### config.mk
export PLATFORM = ihp-sg13g2
export DESIGN_NAME = vector_control_unit
export DESIGN_NICKNAME = d
export VERILOG_FILES = /design/src/rtl/vector_cu_pkg.sv /design/src/rtl/vector_decoder.sv /design/src/rtl/vector_control_unit.sv
export SDC_FILE = /design/constraint.sdc
export NUM_CORES = 1
export LEC_CHECK = 0
export ABC_AREA = 0
export BUFFER_PORTS_ARGS = -buffer_cell sg13g2_buf_2
export CORE_AREA = 18 18 81 84
export CTS_CLUSTER_SIZE = 5
export DETAILED_ROUTE_END_ITERATION = 10
export DIE_AREA = 0 0 99 102
export SYNTH_ARGS = -nofsm -noshare
export SYNTH_HDL_FRONTEND = slang
export SYNTH_SLANG_ARGS = --single-unit
### constraint.sdc
create_clock -name clk -period 0.9 [get_ports clk]
set_input_delay 0 -clock clk [delete_from_list [all_inputs] [get_ports clk]]
set_output_delay 0 -clock clk [all_outputs]
set_load 0.03 [all_outputs]
### src/rtl/vector_cu_pkg.sv
// vector_cu_pkg: shared opcode/state types, decoded control bundle and group-count helper
package vector_cu_pkg;
    typedef enum logic [3:0] {
        OP_NOP, OP_SADD, OP_SSUB, OP_SADDI,
        OP_VADD, OP_VSUB, OP_VMUL, OP_VXOR,
        OP_VLD, OP_VST, OP_B, OP_BEQ, OP_HALT
    } opcode_e;
    typedef enum logic [1:0] {OT_SCALAR, OT_VALU, OT_VMEM, OT_CTRL} optype_e;
    typedef enum logic [1:0] {ALU_ADD, ALU_SUB, ALU_MUL, ALU_XOR} aluctl_e;
    typedef enum logic [2:0] {S_IDLE, S_ISSUE, S_WAIT_EXE, S_WAIT_MEM, S_DONE, S_HALT} state_e;
    typedef struct packed {
        logic       reg_we;
        logic       mem_we;
        logic       extend_sel;
        logic       alu_src;
        logic       op_src;
        logic       wb_sel;
        logic [1:0] branch_sel;
        optype_e    op_type;
        aluctl_e    alu_ctl;
    } ctrl_t;
    function automatic int num_groups(input int vlen, input int lanes);
        return (vlen + lanes - 1) / lanes;
    endfunction
endpackage

### src/rtl/vector_decoder.sv
// vector_decoder: combinational opcode to control-bundle decode with illegal-opcode flag
module vector_decoder
    import vector_cu_pkg::*;
(
    input  logic [3:0] opcode,
    output ctrl_t      ctrl,
    output logic       is_illegal
);
    always_comb begin
        ctrl = '0;
        is_illegal = 1'b0;
        case (opcode)
            OP_NOP: ;
            OP_SADD: ctrl.reg_we = 1'b1;
            OP_SSUB: begin
                ctrl.reg_we = 1'b1;
                ctrl.alu_ctl = ALU_SUB;
            end
            OP_SADDI: begin
                ctrl.reg_we = 1'b1;
                ctrl.alu_src = 1'b1;
                ctrl.extend_sel = 1'b1;
            end
            OP_VADD, OP_VSUB, OP_VMUL, OP_VXOR: begin
                ctrl.reg_we = 1'b1;
                ctrl.op_src = 1'b1;
                ctrl.op_type = OT_VALU;
                ctrl.alu_ctl = aluctl_e'(opcode[1:0]);
            end
            OP_VLD: begin
                ctrl.reg_we = 1'b1;
                ctrl.wb_sel = 1'b1;
                ctrl.op_type = OT_VMEM;
            end
            OP_VST: begin
                ctrl.mem_we = 1'b1;
                ctrl.op_type = OT_VMEM;
            end
            OP_B: begin
                ctrl.branch_sel = 2'b01;
                ctrl.op_type = OT_CTRL;
            end
            OP_BEQ: begin
                ctrl.branch_sel = 2'b10;
                ctrl.op_type = OT_CTRL;
            end
            OP_HALT: ctrl.op_type = OT_CTRL;
            default: is_illegal = 1'b1;
        endcase
    end
endmodule

### src/rtl/vector_control_unit.sv
// vector_control_unit: multi-cycle issue sequencer stepping vector ops over lane groups
module vector_control_unit
    import vector_cu_pkg::*;
#(
    parameter int LANES = 4,
    parameter int VLEN = 16,
    localparam int NG = num_groups(VLEN, LANES),
    localparam int GW = NG > 1 ? $clog2(NG) : 1
)(
    input  logic             clk,
    input  logic             rst,
    input  logic             Instr_Valid,
    input  logic [3:0]       OpCode,
    output logic             Instr_Ready,
    input  logic             Mem_Finished,
    input  logic             Exe_Finished,
    output logic             Issue,
    output logic [GW-1:0]    Lane_Group,
    output logic [LANES-1:0] Lane_Mask,
    output logic             RegFileWE,
    output logic             MemWE,
    output logic             ExtendSelect,
    output logic             ALUSource,
    output logic             OpSource,
    output logic             WBSelect,
    output logic [1:0]       BranchSelect,
    output logic [1:0]       OpType,
    output logic [1:0]       ALUControl,
    output logic             Stall,
    output logic             Finished,
    output logic             Illegal,
    output logic             Halted
);
    localparam logic [LANES-1:0] LAST_MASK = {LANES{1'b1}} >> (LANES - (VLEN - (NG - 1) * LANES));
    state_e state, state_n;
    logic [3:0] op_q;
    logic [GW-1:0] grp;
    ctrl_t ctrl;
    logic illegal_op, active, vec, last, commit;
    vector_decoder u_dec (.opcode(op_q), .ctrl(ctrl), .is_illegal(illegal_op));
    assign active = state inside {S_ISSUE, S_WAIT_EXE, S_WAIT_MEM};
    assign vec = ctrl.op_type inside {OT_VALU, OT_VMEM};
    assign last = grp == GW'(NG - 1);
    assign commit = state == S_ISSUE ? !vec :
                    state == S_WAIT_EXE ? Exe_Finished :
                    state == S_WAIT_MEM && Mem_Finished;
    always_ff @(posedge clk) begin
        if (rst) begin
            state <= S_IDLE;
            op_q <= '0;
            grp <= '0;
        end else begin
            state <= state_n;
            if (state == S_IDLE) begin
                grp <= '0;
                if (Instr_Valid) op_q <= OpCode;
            end else if (commit && state != S_ISSUE && !last) begin
                grp <= grp + GW'(1);
            end
        end
    end
    always_comb begin
        state_n = state;
        case (state)
            S_IDLE: state_n = Instr_Valid ? S_ISSUE : S_IDLE;
            S_ISSUE: state_n = op_q == OP_HALT ? S_HALT :
                               !vec ? S_DONE :
                               ctrl.op_type == OT_VALU ? S_WAIT_EXE : S_WAIT_MEM;
            S_WAIT_EXE, S_WAIT_MEM: state_n = !commit ? state : last ? S_DONE : S_ISSUE;
            S_DONE: state_n = S_IDLE;
            default: state_n = state;
        endcase
    end
    assign Instr_Ready = state == S_IDLE;
    assign Stall = !Instr_Ready;
    assign Issue = state == S_ISSUE;
    assign Lane_Group = active ? grp : '0;
    assign Lane_Mask = !active ? '0 : !vec ? LANES'(1) : last ? LAST_MASK : '1;
    assign RegFileWE = commit && ctrl.reg_we;
    assign MemWE = commit && ctrl.mem_we;
    assign ExtendSelect = active && ctrl.extend_sel;
    assign ALUSource = active && ctrl.alu_src;
    assign OpSource = active && ctrl.op_src;
    assign WBSelect = active && ctrl.wb_sel;
    assign BranchSelect = active ? ctrl.branch_sel : 2'b00;
    assign OpType = active ? ctrl.op_type : 2'b00;
    assign ALUControl = active ? ctrl.alu_ctl : 2'b00;
    assign Finished = state == S_DONE;
    assign Illegal = Finished && illegal_op;
    assign Halted = state == S_HALT;
endmodule

==> results.cfg, run 1 <==
[status]
run_status = finished with violations
violations = hold timing, setup timing

[power_and_ir_drop]
p_sw_mw = 0.351
peakVddDrop_uv = 3920
cellPowerDensity_mw_per_mm2 = 545
leakage_nw = 129
swShare_pct = 28.7
p_total_mw = 1.22
internal_power_mw = 0.872
pwr-share-seq_pct = 48.6
power_frac_clock_pct = 14.0
p_comb_share_pct = 37.4

[worst_setup_path]
critPathLaunchType = flip-flop
worst-path-buf-inv = 1
critical_path_class = flip-flop to output pin
cp-end-kind = output pin
cp.arrival_ns = 1.01
r2r_slack_ns = -0.11
r2r_start = state[0]
worstPathRequired_ns = 0.90
r2r-end = grp[0]
path_delay_family = simple AND/OR/NAND/NOR gates
max_stage_delay_ns = 0.22
worstPathCellList = mux2_1, and3_2, nand2b_1, o21ai_1, buf_2
reg2reg_depth = 6
cp_max_fo = 4
slowest_stage = dfrbpq_2

[worst_hold_path]
min_from = OpCode[2]
hold_class = primary input to flip-flop
worstHoldEndpoint = op_q[2]
whs_path_depth = 3

[synthesis]
synth-simple-area-share_pct = 40.3
yosys.cell_types.count = 26
synth_comb_area_leader = simple AND/OR/NAND/NOR gates
yosys_warnings = 1
synth_top_area_share_pct = 33.8
syn_area_mm2 = 0.00130
muxShareOfSynthArea_pct = 2.92
synth.most_common_cell = nand2_1
ys_top_cells_by_count = nand2_1, dfrbpq_1, nor2_1
yosys.area.top_type = dfrbpq_1
ys_ff_latch = 9
synth_area_per_cell_um2 = 12.8
synth_ff_type = dfrbpq_1
synth-compound-area-share_pct = 12.4
ys_seq_area_share_pct = 33.8
synth_cells = 102
synth_xor_xnor_area_share_pct = 0
synthTopCellsByArea = dfrbpq_1, nand2_1, nor2_1

[die]
dieArea_mm2 = 0.0101
initial_core_util_pct = 32.5
core_mm2 = 0.00401
tap_cells = 0
ios = 33
die_h_um = 102
fp.dieW_um = 99
rows = 17

[place]
io_buffers = 32
hpwlAfterDp_um = 2640
postPlaceCellArea_mm2 = 0.00165
place_congestion = 0.488

[timing]
drv_fanout = 0
slew_headroom_pct = 92.9
setup_violations = 25
tightestPinTransition_ns = 0.178
drv_slew = 0
min_period_over_period_pct = 112
rsz0062_at_grt = true
min_period_ns = 1.01
final-hold-violation-count = 1
hold_slack_ns = -0.00258
final.setup.worst_slack_ns = -0.109
fmax_mhz = 991
setup-tns-final_ns = -1.27
skew_ns = 0.000622

[route]
routed_via_density = 5.46
wl_per_cell_um = 22.4
ant_nets = 0
drtPass1Iterations = 4
first_iter_violations = 48
routed_wl_um = 3880
drc = 0
num_vias = 945

[clock_network]
cts_tree = built
path_clk_slew_ns = 0.06
insertion_delay_ns = 0.17
cts_root_buf = buf_2
numCtsBuffers = 3
h-tree-depth = 1
clk_path_buf_depth = 2
cts_sinks = 9

[final_layout]
layout-drive-gt1-share_pct = 45.1
utilization_pct = 55.9
area_delta_synth_final_pct = 71.9
antenna-diode-count = 0
nNetsFinal = 183
design_area_mm2 = 0.00224

[grt]
grt_usage_pct = 4.66
grt_pass1_wl_um = 5270
overflow = 0
antenna_found_initial = 0
grt_start_max_net_pins = 9
grt_pass1_vias = 832

[flow_run]
cap_violations = 0
layout make-up:
class	count	area [um2]
Multi-Input combinational cell	76	806
Clock inverter	1	5.44
Sequential cell	9	454
Timing Repair Buffer	70	853
Fill cell	236	1770
Tie cell	9	65.3
Inverter	5	32.7
Clock buffer	3	27.2
cell families after synthesis:
logic type             count (synthesis)
AOI/OAI and AO/OA                     16
buffers and inverters                 16
DFF                                    9
muxes                                  2
other                                  1
and+or+nand+nor                       58
repair_timing:
item,CTS,global route
hold buffers,0,0
setup endpoints to repair,20,30
setup buffers,10,17
pin swaps,8,14
resized for setup,18,50
how the worst max path moves through the flow:
stage / from / endpoint / slack, ns / cells past startpoint
after global routing: state[0] / grp[0] / -0.16 / 6
after global placement: state[0] / RegFileWE / 0.05 / 5
after CTS: state[0] / ALUSource / -0.08 / 5
after floorplan: state[1] / state[0] / -0.09 / 4
after detailed placement: state[0] / RegFileWE / 0.006 / 5
final: state[0] / RegFileWE / -0.11 / 5
layer usage:
metal,vias to the layer above,routed length (um),track usage [%]
Metal1,480,-,-
Metal2,441,2130,12.6
Metal3,24,1590,6.61
Metal4,0,159,0
Metal5,-,0,0
worst reg2reg max path: stages (launching register included):
cell	delay, ns
dfrbpq_2	0.22
mux2_1	0.17
and3_2	0.17
buf_1	0.10
buf_8	0.08
nand3b_1	0.08
nor2b_1	0.09
power groups by stage:
stage | combinational (mW) | sequential [mW] | clock, mW
global route | 0.492 | 0.597 | 0.182
global placement | 0.283 | 0.599 | 0
finish | 0.458 | 0.595 | 0.171
CTS | 0.320 | 0.594 | 0.166
floorplan | 0.207 | 0.590 | 0
detailed placement | 0.288 | 0.600 | 0
placed cells by master (no fill, tap or decap):
cell type,synthesis,layout
buf_2,4,28
buf_1,6,25
buf_8,1,17
tiehi,1,9
nand2_1,12,8
nor2_1,9,7
dfrbpq_2,0,7
nor3_2,1,6
a21oi_1,7,6
and2_1,7,5
nand3_1,5,5
nand2b_1,4,4
o21ai_1,4,4
nand2_2,0,4
inv_2,0,3
inv_1,5,3
and3_1,4,3
a22oi_1,3,3
nor2b_1,3,3
buf_4,0,3
nor2_2,0,2
or2_1,3,2
and2_2,0,2
a221oi_1,2,2
dfrbpq_1,9,2
or2_2,0,1
nand2b_2,1,1
mux2_1,1,1
and3_2,0,1
nor3_1,6,1
nor4_2,0,1
and4_1,1,1
nand3b_1,1,1
mux2_2,1,1
a21oi_2,0,1
per-stage QoR:
| stage | cells | worst slack [ns] | hold slack, ns |
|---|---|---|---|
| floorplan | 110 | -0.0861 | 0.0527 |
| CTS | 156 | -0.0763 | 0.00345 |
| global placement | 142 | 0.0455 | 0.174 |
| finish | 173 | -0.109 | -0.00258 |
| global route | 173 | -0.160 | -0.00587 |
| detailed placement | 142 | 0.00616 | 0.179 |
state kept, by name (all words and copies together) (netlist names):
| signal | cells |
|---|---|
| grp | 2 |
| op_q | 4 |
| state | 3 |
(Power assumes the default switching activity.)
==> run 2: changes to the inputs <==
--- a/config.mk
+++ b/config.mk
@@ -13,2 +13,3 @@
 export DIE_AREA = 0 0 99 102
+export PLACE_DENSITY = 0.68
 export SYNTH_ARGS = -nofsm -noshare
==> constraint.sdc (replaced) <==
create_clock -name clk -period 0.9 [get_ports clk]
set_input_delay 0.09 -clock clk [delete_from_list [all_inputs] [get_ports clk]]
set_output_delay 0.09 -clock clk [all_outputs]
set_load 0.03 [all_outputs]
==> results.cfg, run 2 (synthesized netlist as in run 1, its figures left out) <==
[worst_setup_path]
r2r_slack_ns = -0.13
worstPathRequired_ns = 0.81
critical_path_class = flip-flop to output pin
reg2reg_depth = 9
max_stage_delay_ns = 0.21
cp.arrival_ns = 1.00
slowest_stage = dfrbpq_2
cp_max_fo = 4
r2r-end = state[1]
cp-end-kind = output pin
r2r_start = state[0]
worstPathCellList = mux2_1, and3_2, nand2b_1, o21ai_1, buf_2
critPathLaunchType = flip-flop

[place]
pre_cts_ws_ns = -0.0262
hpwlAfterDp_um = 2660
place_congestion = 0.460
io_buffers = 32

[timing]
rsz0062_at_grt = true
drv_slew = 0
final-hold-violation-count = 0
slew_headroom_pct = 93.5
hold_slack_ns = 0.106
tightestPinTransition_ns = 0.162
fmax_mhz = 919
skew_ns = 0.00424
min_period_ns = 1.09
min_period_over_period_pct = 121
setup_violations = 33
drv_fanout = 0
final.setup.worst_slack_ns = -0.188

[route]
metal2_length_um = 2240
routed_via_density = 5.37
first_iter_violations = 55
drtPass1Iterations = 4
drc = 0
wl_per_cell_um = 22.2
route.metal4.wl_um = 118
routed_wl_um = 3830
num_vias = 923
ant_nets = 0
dr_wl_metal3_um = 1450

[final_layout]
final_common_cell = buf_8
top_regs = op_q: 4 flops, state: 3 flops, grp: 2 flops
regMostFlops = op_q
multi_input_area_um2 = 787
fill_cells = 216
layout-drive-gt1-share_pct = 47.1
nNetsFinal = 182
largest_reg_flops = 4
area_delta_synth_final_pct = 82.1
mostFrequentLayoutCells = buf_8, buf_2, buf_1
regArea_um2 = 454
antenna-diode-count = 0

[die]
dieArea_mm2 = 0.0101
rows = 17
core_mm2 = 0.00401
die_h_um = 102
initial_core_util_pct = 32.5
tap_cells = 0
fp.dieW_um = 99
ios = 33

[grt]
antenna_found_initial = 0
overflow = 0
grt_start_max_net_pins = 9
grt_pass1_vias = 866
grt_usage_pct = 5.10
grt_pass1_wl_um = 5640

[status]
violations = setup timing
run_status = finished with violations

[clock_network]
h-tree-depth = 1
cts_root_buf = buf_2
cts_sinks = 9
path_clk_slew_ns = 0.06
cts_hold_buf = 0
clk_path_buf_depth = 2
insertion_delay_ns = 0.16
cts_tree = built
numCtsBuffers = 3

[power_and_ir_drop]
leakage_nw = 129
cellPowerDensity_mw_per_mm2 = 539
peakVddDrop_uv = 4860

[worst_hold_path]
worstHoldEndpoint = op_q[3]
min_from = OpCode[3]
whs_path_depth = 3
hold_class = primary input to flip-flop

[flow_run]
cap_violations = 0
==> run 2: final cells by class <==
type                    instances  area share (%)
repair buffers                 69            42.0
flip-flops and latches          9            19.1
clock buffers                   3            1.15
multi-input cells              76            33.2
tie cells                       9            2.75
inverters                       5            1.60
clock inverters                 1           0.229
==> run 2: worst max path at each step <==
stage | from | end | slack, ns | cells after the start
finish | state[0] | RegFileWE | -0.19 | 5
global route | state[0] | RegFileWE | -0.25 | 7
CTS | state[0] | RegFileWE | -0.17 | 5
detailed placement | state[0] | RegFileWE | -0.03 | 5
global placement | state[0] | RegFileWE | 0.02 | 5
floorplan | state[1] | ExtendSelect | -0.14 | 6
==> run 2: report_power, final <==
| group | total, mW | switching, mW | internal (mW) |
|---|---|---|---|
| registers | 0.594 | 0.0180 | 0.576 |
| logic | 0.525 | 0.238 | 0.287 |
| clock network | 0.161 | 0.0916 | 0.0697 |
| total | 1.28 | 0.348 | 0.932 |
==> run 2: per-stage QoR <==
| step | instances | instance area, um2 | power, mW | setup TNS (ns) | util, % |
|---|---|---|---|---|---|
| floorplan | 110 | 1440 | 0.819 | -0.517 | - |
| global placement | 147 | 1710 | 0.896 | 0 | 42.5 |
| detailed placement | 147 | 1710 | 0.904 | -0.0551 | 42.5 |
| CTS | 163 | 2190 | 1.22 | -2.17 | 54.5 |
| global route | 172 | 2380 | 1.34 | -4.85 | 59.2 |
| finish | 172 | 2380 | 1.28 | -2.69 | 59.2 |
==> run 2: per-layer routing <==
metal	up-vias	GRT usage, %	part of all wire, %
Metal5	-	0	0.50
Metal4	2	0	3.1
Metal3	27	6.84	38
Metal2	418	14.3	59
Metal1	476	-	-
==> run 2: worst max-delay path, delay by kind of cell, from the launching register on <==
family                 cells  cell delay, ns
AO/OA/AOI/OAI              1            0.09
buffers and inverters      1            0.14
multiplexers               1            0.16
AND/OR/NAND/NOR            2            0.22
flip-flops                 1            0.21
==> run 2: repair_timing <==
item,CTS,global route
gates resized for setup,59,21
setup endpoints to repair,27,33
setup buffers,15,10
pin swaps,19,12
